### src/rtl/inst_enc.sv
// RV32I instruction encoder with a one-entry registered output stage and an emit-address counter.
// Optional immediate range checking is enabled by defining INST_ENC_RANGE_CHECK_EN.
module inst_enc (
    input  logic        clk,
    input  logic        rst,
    input  logic        in_valid,
    output logic        in_ready,
    input  logic [5:0]  alu_op,
    input  logic [4:0]  rs1,
    input  logic [4:0]  rs2,
    input  logic [4:0]  rd,
    input  logic [31:0] imm,
    input  logic        addr_load,
    input  logic [31:0] addr_in,
    output logic        out_valid,
    input  logic        out_ready,
    output logic [31:0] out_inst,
    output logic [31:0] out_addr,
    output logic        err,
    output logic [15:0] count
);

    typedef enum logic [2:0] {
        FMT_R,
        FMT_I,
        FMT_S,
        FMT_B,
        FMT_J,
        FMT_X
    } fmt_e;

    fmt_e        fmt;
    logic [6:0]  opcode;
    logic [2:0]  funct3;
    logic [6:0]  funct7;
    logic [31:0] enc_word;
    logic        imm_ok;
    logic        accept;
    logic        take;
    logic        xfer;
    logic [31:0] base_addr;

    logic        valid_q, valid_d;
    logic [31:0] inst_q, inst_d;
    logic [31:0] addr_q, addr_d;
    logic [31:0] ctr_q, ctr_d;
    logic        err_q, err_d;
    logic [15:0] count_q, count_d;

    // Upper immediate bits only matter to the optional range check.
    logic        unused_imm_hi;
    assign unused_imm_hi = ^imm[31:21];

    always_comb begin
        fmt    = FMT_X;
        opcode = 7'b0000000;
        funct3 = 3'b000;
        funct7 = 7'b0000000;
        case (alu_op)
            6'd1:  begin fmt = FMT_R; opcode = 7'b0110011; funct3 = 3'b000; end
            6'd2:  begin fmt = FMT_R; opcode = 7'b0110011; funct3 = 3'b000; funct7 = 7'b0100000; end
            6'd3:  begin fmt = FMT_R; opcode = 7'b0110011; funct3 = 3'b001; end
            6'd4:  begin fmt = FMT_R; opcode = 7'b0110011; funct3 = 3'b100; end
            6'd5:  begin fmt = FMT_R; opcode = 7'b0110011; funct3 = 3'b101; end
            6'd6:  begin fmt = FMT_R; opcode = 7'b0110011; funct3 = 3'b110; end
            6'd7:  begin fmt = FMT_R; opcode = 7'b0110011; funct3 = 3'b111; end
            6'd8:  begin fmt = FMT_I; opcode = 7'b0000011; funct3 = 3'b010; end
            6'd9:  begin fmt = FMT_I; opcode = 7'b0010011; funct3 = 3'b000; end
            6'd10: begin fmt = FMT_S; opcode = 7'b0100011; funct3 = 3'b010; end
            6'd11: begin fmt = FMT_B; opcode = 7'b1100011; funct3 = 3'b000; end
            6'd12: begin fmt = FMT_B; opcode = 7'b1100011; funct3 = 3'b100; end
            6'd13: begin fmt = FMT_B; opcode = 7'b1100011; funct3 = 3'b101; end
            6'd14: begin fmt = FMT_J; opcode = 7'b1101111; end
            default: fmt = FMT_X;
        endcase
    end

    // Only the fields belonging to the format are placed; everything else stays zero.
    always_comb begin
        enc_word = 32'h0;
        case (fmt)
            FMT_R: enc_word = {funct7, rs2, rs1, funct3, rd, opcode};
            FMT_I: enc_word = {imm[11:0], rs1, funct3, rd, opcode};
            FMT_S: enc_word = {imm[11:5], rs2, rs1, funct3, imm[4:0], opcode};
            FMT_B: enc_word = {imm[12], imm[10:5], rs2, rs1, funct3, imm[4:1], imm[11], opcode};
            FMT_J: enc_word = {imm[20], imm[10:1], imm[11], imm[19:12], rd, opcode};
            default: enc_word = 32'h0;
        endcase
    end

`ifdef INST_ENC_RANGE_CHECK_EN
    logic signed [31:0] imm_s;
    assign imm_s = imm;

    always_comb begin
        imm_ok = 1'b1;
        case (fmt)
            FMT_I, FMT_S: imm_ok = (imm_s >= -32'sd2048) && (imm_s <= 32'sd2047);
            FMT_B: imm_ok = (imm_s >= -32'sd4096) && (imm_s <= 32'sd4094) && !imm[0];
            FMT_J: imm_ok = (imm_s >= -32'sd1048576) && (imm_s <= 32'sd1048574) && !imm[0];
            default: imm_ok = 1'b1;
        endcase
    end
`else
    assign imm_ok = 1'b1;
`endif

    assign in_ready  = !valid_q || out_ready;
    assign accept    = in_valid && in_ready;
    assign take      = accept && (fmt != FMT_X) && imm_ok;
    assign xfer      = valid_q && out_ready;
    assign base_addr = addr_load ? addr_in : ctr_q;

    always_comb begin
        valid_d = valid_q;
        inst_d  = inst_q;
        addr_d  = addr_q;
        ctr_d   = base_addr;
        err_d   = accept && !take;
        count_d = count_q + {15'd0, xfer};
        if (take) begin
            valid_d = 1'b1;
            inst_d  = enc_word;
            addr_d  = base_addr;
            ctr_d   = base_addr + 32'd4;
        end else if (xfer) begin
            valid_d = 1'b0;
        end
    end

    always_ff @(posedge clk) begin
        if (rst) begin
            valid_q <= 1'b0;
            inst_q  <= 32'h0;
            addr_q  <= 32'h0;
            ctr_q   <= 32'h0;
            err_q   <= 1'b0;
            count_q <= 16'h0;
        end else begin
            valid_q <= valid_d;
            inst_q  <= inst_d;
            addr_q  <= addr_d;
            ctr_q   <= ctr_d;
            err_q   <= err_d;
            count_q <= count_d;
        end
    end

    assign out_valid = valid_q;
    assign out_inst  = inst_q;
    assign out_addr  = addr_q;
    assign err       = err_q;
    assign count     = count_q;

endmodule
### config.mk
export PLATFORM = ihp-sg13g2
export DESIGN_NAME = inst_enc
export DESIGN_NICKNAME = d
export VERILOG_FILES = /design/src/rtl/inst_enc.sv
export SDC_FILE = /design/constraint.sdc
export NUM_CORES = 1
export LEC_CHECK = 0
export ABC_CLOCK_PERIOD_IN_PS = 3300
export BUFFER_PORTS_ARGS = -buffer_cell sg13g2_buf_2
export CAP_MARGIN = 20
export CORE_MARGIN = 25
export CORE_UTILIZATION = 40
export DETAILED_ROUTE_END_ITERATION = 6
export GPL_TIMING_DRIVEN = 0
export PLACE_DENSITY = 0.72
export SLEW_MARGIN = 20
export SYNTH_ARGS = -nofsm -noshare
export SYNTH_HDL_FRONTEND = slang
export SYNTH_SLANG_ARGS = --single-unit
### constraint.sdc
create_clock -name clk -period 3.3 [get_ports clk]
set_input_delay 0.33 -clock clk [delete_from_list [all_inputs] [get_ports clk]]
set_output_delay 0.33 -clock clk [all_outputs]
set_load 0.05 [all_outputs]
Yosys cells after proc, flatten, opt, wreduce, memory -nomap -nowiden. Cells that the tools add are included. Widths: inputs -> output; s select.

Reductions and logical operators: 15. Add/subtract/negate cells: 2. Muxes and demuxes: 9. Equality and inequality tests: 19.

Operators with widths (number): $pmux 32 s5 (1); $mux 32 (2); $eq 6x4->1 const B (7); $pmux 7 s6 (1); $add 32x3->32 const B (1); $eq 6x3->1 const B (4); $pmux 3 s6 (1); $add 16x1->16 (1); $pmux 3 s5 (1); $eq 6x2->1 const B (2); $reduce_or 2->1 (4); $reduce_or 7->1 (1); $eq 3x2->1 const B (2); $eq 6x1->1 const B (1); $mux 6 (1); $logic_and 1x1->1 (4); $eq 3x1->1 const B (1); $eq 3x3->1 const B (1); $logic_not 3->1 (1); $ne 3x3->1 const B (1); $reduce_or 3->1 (1); $logic_not 1->1 (2); $mux 1 (2); $reduce_bool 2->1 (1); $logic_or 1x1->1 (1).

Output and inout port bits: 83. Register bits after elaboration: 114.

Logic depth before layout (Yosys ltp). Gate-level depths: netlist of the first run.

Depth after elaboration: 7. Depth in mapped cells: 10.

Worst setup path before layout of the first run. No wires, ideal clock.

Kind: reg2reg. Start: register valid_q, in the netlist out_valid. End: register addr_q[0], in the netlist out_addr[0]. Required time: 3174 ps. Setup slack: 1709 ps. Path buffers: 4. Clock period less this slack: 1591 ps. Library setup time: 126 ps. Stages on the path, launching flop included: 10. Arrival time: 1464 ps. Path through: dfrbpq_1 nand2b_1 and2_1 buf_1 and2_1 buf_1 buf_2 buf_2 nor2_1 nor3_1.

Longest elaborated chain between the ends: 4.

RTL lines: from (decl) (RTL line 43) `logic valid_q, valid_d;`; from (signal assigned) (RTL line 140) `valid_q <= valid_d;`; $logic_not 1->1 (RTL line 108) `assign in_ready = !valid_q || out_ready;`; $logic_or 1x1->1 (RTL line 108); net in_ready (RTL line 7) `output logic in_ready,`; $logic_and 1x1->1 (RTL line 109) `assign accept = in_valid && in_ready;`; $logic_and 1x1->1 (RTL line 110) `assign take = accept && (fmt != FMT_X) && imm_ok;`; to (signal assigned) (RTL line 142) `addr_q <= addr_d;`; to (decl) (RTL line 45) `logic [31:0] addr_q, addr_d;`.

The timed path passes the listed nets, and every way through them passes these cells. A chain may end at the register's enable or synchronous reset.

Final worst setup path of the first run.
Start: input addr_load. End: register ctr_q[11].

Longest elaborated chain between the ends: 3.

RTL lines: from (decl) (RTL line 13) `input logic addr_load,`; $mux 32 * (RTL line 112) `assign base_addr = addr_load ? addr_in : ctr_q;`; $add 32x3->32 (RTL line 125) `ctr_d = base_addr + 32'd4;`; $mux 32 * (RTL line 121) `if (take) begin`; to (signal assigned) (RTL line 143) `ctr_q <= ctr_d;`; to (decl) (RTL line 46) `logic [31:0] ctr_q, ctr_d;`.

Mark *: on every way between the ends. The rest lies on a longest branch, timed or not.

==> metrics.txt, run 1 <==
# IOs 173; final wirelength 26.3 mm; Slew Limit Headroom 83.1%; vias in the first global route 5552; Synth area leader dfrbpq_1; largest net degree at the start of global routing 17; DRC Markers 0; setup TNS 0 ps; RSZ-0062 raised after global routing false; Area contributors post-synth dfrbpq_1 52%, nor2_1 9.7%, nor3_1 5.5%, mux2_1 5.0%, nand2_1 3.2%; Mapped Area 0.0106 mm2; final cycle utilization of the critical path 59.6%; Post-Syn Instances 634; Seq. cell area 0.00549 mm2; post-CTS setup buffer count 0; placement row count 42; CTS buffer count 17; Metal3 wire length 12.1 mm; Final Hold Fails 0; Pins Over Slew Limit 0; most common cell after layout, fill and taps aside buf_2; worst skew pair latency 310 ps; FILL cells 1478; commonest non-fill, non-tap cells in the layout 167 x buf_2, 141 x nor2_1, 112 x dfrbpq_1, 112 x tiehi, 68 x buf_1; Slew @ Worst Pin 425 ps; Max Cap Viol 0; PD cells 241 mW/mm2; depth of the worst register-to-register path 11; Worst-path clk slew 30 ps; n_diodes 0; Mapped Avg Cell Area 16.6 um2; endpoints failing setup 0; fin nets 1049; peak supply drop 4010 uV; PnR Total Power 0.00333 W; dpl cells 940; CTS Buffer Depth 2; maximum clock frequency 0.508 GHz; # clock sinks 112; fin crit period 1970 ps; Core Util, Final 53.8%; clk root buf buf_8; type of the worst setup path input port to flop; first-pass GRT wire length 39.2 mm; die width 212 um; initial core utilization 41.1%; sequential area share after synthesis 52.0%; Synth top area share 52.0%; die area 0.0451 mm2; Routed Antenna Nets 0; DR pass1 iterations 4; Global Route Usage Sum 7.80%; tap cells 0; DR WL/cell 27.4 um; vias per cell 5.39; Final HPWL DP 21.6 mm; WL Metal2 13.8 mm; CP endpoint kind flop; Worst Clk Skew 11.5 ps; Layout Cells excl Fill 957; #FFs+latches synth 112; # H-tree levels 4; CP Data Arrival Time 2150 ps; violated checks max-fanout violations; layout cell share with drive strength beyond 1 20.9%; synth-to-layout area growth 30.9%; WHS Path Cells 3; Yosys cell types 31; CTS tree built; CP Launch Type input port; gpl congestion 0.560; post-cts resize count 0; GR Overflow Total 0; multi-input logic area 0.00458 mm2; worst-path maximum fanout 8; initial DRC count 278; setup ws final 1330 ps; initial antenna violation count 0; Static Leak 809 nW; vias post-DR 5159; Place WS 976 ps; WP data required 3480 ps; Die Ht 212 um; Hold Crit Class input port to flop; max-fanout violation count 1; Core ar. 0.0257 mm2; status complete, but fails checks; Port Buf Inserts 158; Ys Warns 1; DR WL Metal4 412 um; CTS Hold Bufs 0
[state kept, by name, indices dropped and copies added, names as in the netlist]
register,count
ctr_q,32
out_addr,32
out_inst,30
count,16
err,1
out_valid,1
[area by class of cell]
class,instances,area share [%]
Sequential cell,112,39.7
Buffer,46,2.98
Timing Repair Buffer,195,12.3
Multi-Input combinational cell,462,33.1
Inverter,13,0.512
Tie cell,112,5.89
Clock buffer,17,5.43
[layer usage]
layer | vias up | part of all wire [%] | global-route usage, %
Metal3 | 85 | 46 | 12.9
Metal4 | 0 | 1.6 | 0
Metal1 | 2777 | - | -
Metal5 | - | 0 | 0
Metal2 | 2297 | 52 | 18.9
[cells by family after synthesis]
logic type	after synthesis	share of synthesized area, %
buffers and inverters	59	4.57
AND/OR/NAND/NOR	328	26.6
other	1	0.0688
XOR/XNOR	39	5.36
AO/OA/AOI/OAI	66	6.44
flip-flops	112	52.0
multiplexers	29	4.99
[Yosys cell counts]
cell / count
a21o_1: 2
a21oi_1: 26
a221oi_1: 9
a22oi_1: 14
and2_1: 6
and3_1: 2
and4_1: 4
buf_1: 31
buf_2: 9
buf_4: 4
buf_8: 2
dfrbpq_1: 112
inv_1: 13
mux2_1: 29
nand2_1: 46
nand2b_1: 7
nand2b_2: 1
nand3_1: 18
nand3b_1: 2
nand4_1: 18
nor2_1: 141
nor2b_1: 6
nor3_1: 64
nor3_2: 5
nor4_1: 3
nor4_2: 4
o21ai_1: 15
or2_1: 1
tiehi: 1
xnor2_1: 21
xor2_1: 18
[worst max-delay path, cell delays in order]
cell,delay [ps]
buf_8,60
buf_2,90
buf_1,220
buf_2,160
buf_1,200
buf_2,150
buf_1,200
buf_2,150
buf_1,240
mux2_1,240
a21oi_1,80
nor3_1,40
[power breakdown]
part | switching, W | internal, W
clock network | 0.000383 | 0.000727
logic | 0.000193 | 0.000112
registers | 0.0000153 | 0.00190
total | 0.000591 | 0.00274
[final timing paths]
path                             start                         to  slack (ps)
max                          addr_load       ctr_q[11]$_SDFF_PP0_        1330
min                             imm[7]  out_inst[27]$_SDFFE_PP0P_         210
max reg2reg     out_valid$_SDFFE_PP0P_   out_inst[5]$_SDFFE_PP0P_        1540
min reg2reg  out_inst[15]$_SDFFE_PP0P_  out_inst[15]$_SDFFE_PP0P_         300
[through the flow]
stage	area, um2	hold slack, ps
2_1_floorplan	11400	366
3_3_place_gp	12800	282
3_5_place_dp	13100	288
4_1_cts	13800	191
5_1_grt	13800	196
6_report	13800	212
No activity file was read; power rests on OpenSTA's default activity.
==> run 2, diff against run 1 <==
--- a/config.mk
+++ b/config.mk
@@ -5,7 +5,7 @@
 export SDC_FILE = /design/constraint.sdc
 export NUM_CORES = 1
 export LEC_CHECK = 0
-export ABC_CLOCK_PERIOD_IN_PS = 3300
+export ABC_CLOCK_PERIOD_IN_PS = 1900
 export BUFFER_PORTS_ARGS = -buffer_cell sg13g2_buf_2
 export CAP_MARGIN = 20
 export CORE_MARGIN = 25
==> constraint.sdc (replaced) <==
create_clock -name clk -period 1.9 [get_ports clk]
set_input_delay 0.19 -clock clk [delete_from_list [all_inputs] [get_ports clk]]
set_output_delay 0.19 -clock clk [all_outputs]
set_load 0.05 [all_outputs]
==> metrics.txt, run 2 (same netlist as run 1, synthesis figures left out) <==
endpoints failing setup 0; DR WL/cell 27.5 um; GR Util Metal3 12.9%; DR WL Metal4 494 um; slowest stage delay, CP 220 ps; # IOs 173; depth of the worst register-to-register path 8; Hold Crit Class input port to flop; vias per cell 5.43; grt peak-use layer Metal2; initial antenna violation count 0; WHS Path Cells 3; Slew @ Worst Pin 425 ps; tap cells 0; first-pass GRT wire length 39.2 mm; CTS Buffer Depth 2; die area 0.0451 mm2; vias post-DR 5194; commonest non-fill, non-tap cells in the layout 170 x buf_2, 141 x nor2_1, 112 x dfrbpq_1, 112 x tiehi, 65 x buf_1; fin crit period 1740 ps; final cycle utilization of the critical path 91.8%; multi-input logic area 0.00458 mm2; status complete, but fails checks; Worst-path clk slew 30 ps; synth-to-layout area growth 30.9%; Crit path max-delay family buffers and inverters; Die Ht 212 um; DR pass1 iterations 4; Static Leak 810 nW; CP endpoint kind flop; Crit path depth 12; Port Buf Inserts 158; CTS tree built; Pins Over Slew Limit 0; CP Launch Type input port; DRC Markers 0; type of the worst setup path input port to flop; max-fanout violation count 1; peak supply drop 6980 uV; Worst Min Path Start imm[7]; reg2reg start ctr_q[14]$_SDFF_PP0_; final wirelength 26.3 mm; final hold slack 72.1 ps; maximum clock frequency 0.573 GHz; Final HPWL DP 21.6 mm; reg2reg setup slack 220 ps; CP Data Arrival Time 1930 ps; critical path cell sequence buf_8 -> buf_2 -> buf_1 -> buf_2 -> buf_1 -> buf_2 -> buf_1 -> buf_2 -> buf_2 -> mux2_1 -> a21oi_1 -> nor3_1; worst-path maximum fanout 8; FILL cells 1476; Metal2 GRT Util 18.9%; WL Metal2 13.7 mm; Worst Clk Skew 10.2 ps; Final Hold Fails 0; crit-path most repeated cell buf_2; GR Overflow Total 0; Metal4 usage 0%; Global Route Usage Sum 7.80%; Routed Antenna Nets 0; Seq. cell area 0.00549 mm2; # H-tree levels 4; Metal3 wire length 12.1 mm; setup TNS 0 ps; WP data required 2080 ps; Core ar. 0.0257 mm2; # clock sinks 112; initial core utilization 41.1%; fin nets 1049; placement row count 42; n_diodes 0; Max Cap Viol 0; largest net degree at the start of global routing 17; Buffers & Inverters on Critical Path 9; CTS buffer count 17; Place WS -284 ps; hold endpoint out_inst[27]$_SDFFE_PP0P_; gpl congestion 0.560; Slew Limit Headroom 83.1%; worst skew pair latency 310 ps; initial DRC count 277; most common cell after layout, fill and taps aside buf_2; setup ws final 155 ps; RSZ-0062 raised after global routing false; post-CTS setup buffer count 0; PD cells 419 mW/mm2; vias in the first global route 5552; violated checks max-fanout violations; Worst path slowest cell buf_1; layout cell share with drive strength beyond 1 21.2%; clk root buf buf_8; die width 212 um; Reg-to-Reg End ctr_q[30]$_SDFF_PP0_; CP Launch Point addr_load
==> run 2: cell types whose count changed in the layout (fill, tap and decap cells not counted) <==
| cell | delta |
|---|---|
| buf_2 | +3 |
| buf_1 | -3 |
==> run 2: stage by stage <==
stage	cell area (um2)	instances	total power, W	util [%]
3_5_place_dp	13100	940	0.00389	50.9
6_report	13800	957	0.00579	53.8
5_1_grt	13800	957	0.00598	53.8
2_1_floorplan	11400	745	0.00369	-
4_1_cts	13800	957	0.00583	53.8
3_3_place_gp	12800	903	0.00386	49.8
==> run 2: worst max-delay path by stage <==
stage,endpoint,slack [ps]
2_1_floorplan,out_addr[0]$_SDFFE_PP0P_,310
3_3_place_gp,out_inst[5]$_SDFFE_PP0P_,300
3_5_place_dp,out_addr[11]$_SDFFE_PP0P_,-280
4_1_cts,ctr_q[11]$_SDFF_PP0_,40
5_1_grt,out_inst[12]$_SDFFE_PP0P_,7
6_report,ctr_q[11]$_SDFF_PP0_,160
==> run 2: area by class of cell <==
class | count | area share, %
timing repair buffer | 195 | 12.4
inverter | 13 | 0.512
sequential | 112 | 39.7
buffer | 46 | 2.98
tie | 112 | 5.88
clock buffer | 17 | 5.42
multi-input combinational | 462 | 33.1
==> run 2: routing by layer <==
metal   up-vias  part of all wire [%]
Metal1     2778                     -
Metal2     2307                    52
Metal3      109                    46
Metal4        0                   1.9
Metal5        -                     0
==> run 2: power breakdown <==
group / internal [W] / total [W] / switching [W]
Combinational: 0.000196 / 0.000531 / 0.000336
Sequential: 0.00331 / 0.00333 / 0.0000265
Clock: 0.00126 / 0.00193 / 0.000664
==> run 2: timing repair <==
| action | in CTS | in global routing |
|---|---|---|
| hold buffers | 0 | 0 |
| gates resized for setup | 0 | 3 |
| endpoints found under the setup margin | 0 | 27 |
==> run 2: tightest hold or removal path: stages <==
cell and delay (ps):
buf_2 60, a22oi_1 60, nor2_1 30
==> run 3, diff against run 2 <==
--- a/config.mk
+++ b/config.mk
@@ -12,7 +12,7 @@
 export CORE_UTILIZATION = 40
 export DETAILED_ROUTE_END_ITERATION = 6
 export GPL_TIMING_DRIVEN = 0
-export PLACE_DENSITY = 0.72
+export PLACE_DENSITY_LB_ADDON = 0.08
 export SLEW_MARGIN = 20
 export SYNTH_ARGS = -nofsm -noshare
 export SYNTH_HDL_FRONTEND = slang
==> metrics.txt, run 3 (same netlist as run 1, synthesis figures left out) <==
status complete, but fails checks; violated checks max-fanout violations; # clock sinks 112; slowest stage delay, CP 220 ps; Place WS -325 ps; vias in the first global route 5523; Worst path slowest cell buf_1; Global Route Usage Sum 7.89%; max-fanout violation count 1; largest net degree at the start of global routing 17; maximum clock frequency 0.582 GHz; RSZ-0062 raised after global routing false; fin crit period 1720 ps; worst skew pair latency 300 ps; placement row count 42; multi-input logic area 0.00458 mm2; PD cells 418 mW/mm2; DRC Markers 0; DR pass1 iterations 4; Buffers & Inverters on Critical Path 9; initial core utilization 41.1%; Post-DP Area 0.0131 mm2; CP endpoint kind flop; CTS buffer count 17; initial antenna violation count 0; Core ar. 0.0257 mm2; die area 0.0451 mm2; Routed Antenna Nets 0; peak supply drop 19900 uV; FILL cells 1497; Slew @ Worst Pin 386 ps; Worst Clk Skew 3.94 ps; endpoints failing setup 0; vias per cell 5.39; CP Launch Type input port; final wirelength 26.6 mm; tap cells 0; PnR Total Power 0.00578 W; type of the worst setup path input port to flop; CTS tree built; first-pass GRT wire length 39.5 mm; Seq. cell area 0.00549 mm2; layout cell share with drive strength beyond 1 21.3%; fin nets 1049; Crit path max-delay family buffers and inverters; Worst-path clk slew 30 ps; Final HPWL DP 22.0 mm; vias post-DR 5155; crit-path most repeated cell buf_2; Pins Over Slew Limit 0; WP data required 2070 ps; most common cell after layout, fill and taps aside buf_2; die width 212 um; Final Hold Fails 0; Layout Cells excl Fill 957; synth-to-layout area growth 30.9%; Die Ht 212 um; post-route cell area 0.0138 mm2; Max Cap Viol 0; gpl congestion 0.568; CTS Hold Bufs 0; CTS Buffer Depth 2; clk root buf buf_8; dpl cells 940; # H-tree levels 4; CP Data Arrival Time 1890 ps; GR Overflow Total 0; Slew Limit Headroom 84.6%; # IOs 173; initial DRC count 226; n_diodes 0; critical path cell sequence buf_8 -> buf_2 -> buf_2 -> buf_2 -> buf_1 -> buf_2 -> buf_1 -> buf_2 -> buf_2 -> mux2_1 -> nor2_1 -> nor3_1; setup ws final 183 ps; DR WL/cell 27.8 um; Port Buf Inserts 158; Static Leak 805 nW; commonest non-fill, non-tap cells in the layout 171 x buf_2, 141 x nor2_1, 112 x dfrbpq_1, 112 x tiehi; Hold Crit Class input port to flop; worst-path maximum fanout 8; final cycle utilization of the critical path 90.4%
run 3: changes by cell type in the layout (fill, tap and decap cells not counted):
| cell | before | now |
|---|---|---|
| buf_2 | 170 | 171 |
| buf_1 | 65 | 64 |
run 3: final cells by class:
type | instances | share of cell area [%]
buffer | 46 | 2.98
clock buffer | 17 | 5.42
inverter | 13 | 0.512
multi-input combinational | 462 | 33.1
sequential | 112 | 39.7
tie | 112 | 5.88
timing repair buffer | 195 | 12.4
run 3: worst min-delay path: cells and delay by family:
family          cells  cell delay, ps
compound gates      1              60
simple gates        1              30
buf+inv             1              60
run 3: path summary, 6_finish.rpt:
path	endpoint	depth (start not counted)	slack, ps	startpoint
worst max-delay path	out_addr[1]$_SDFFE_PP0P_	12	180	addr_load
worst min-delay path	out_inst[26]$_SDFFE_PP0P_	3	70	imm[6]
worst max register to register	out_addr[29]$_SDFFE_PP0P_	11	220	out_valid$_SDFFE_PP0P_
worst min register to register	out_inst[17]$_SDFFE_PP0P_	2	300	out_inst[17]$_SDFFE_PP0P_
run 3: what timing repair did:
action                                  in CTS  in global routing
endpoints found under the setup margin       4                 20
setup buffers                                0                  0
resized for setup                            1                  3
run 3: where the power goes:
part	total [W]	internal [W]	switching, W
Combinational	0.000533	0.000196	0.000337
Sequential	0.00333	0.00331	0.0000278
Clock	0.00192	0.00126	0.000654
Total	0.00578	0.00476	0.00102
run 3: layer usage:
layer | wire length (um) | global-route usage [%] | vias up
Metal4 | 766 | 0.399 | 0
Metal3 | 11400 | 12.4 | 95
Metal5 | 0 | 0 | -
Metal2 | 14500 | 19.5 | 2276
Metal1 | - | - | 2784
run 3: through the flow:
| step | util [%] | hold WS (ps) | setup TNS (ps) |
|---|---|---|---|
| floorplan | - | 304 | 0 |
| global route | 53.8 | 41.1 | 0 |
| detailed placement | 50.9 | 292 | -6870 |
| CTS | 53.8 | 48.2 | 0 |
| finish | 53.8 | 68.0 | 0 |
| global placement | 49.8 | 283 | 0 |
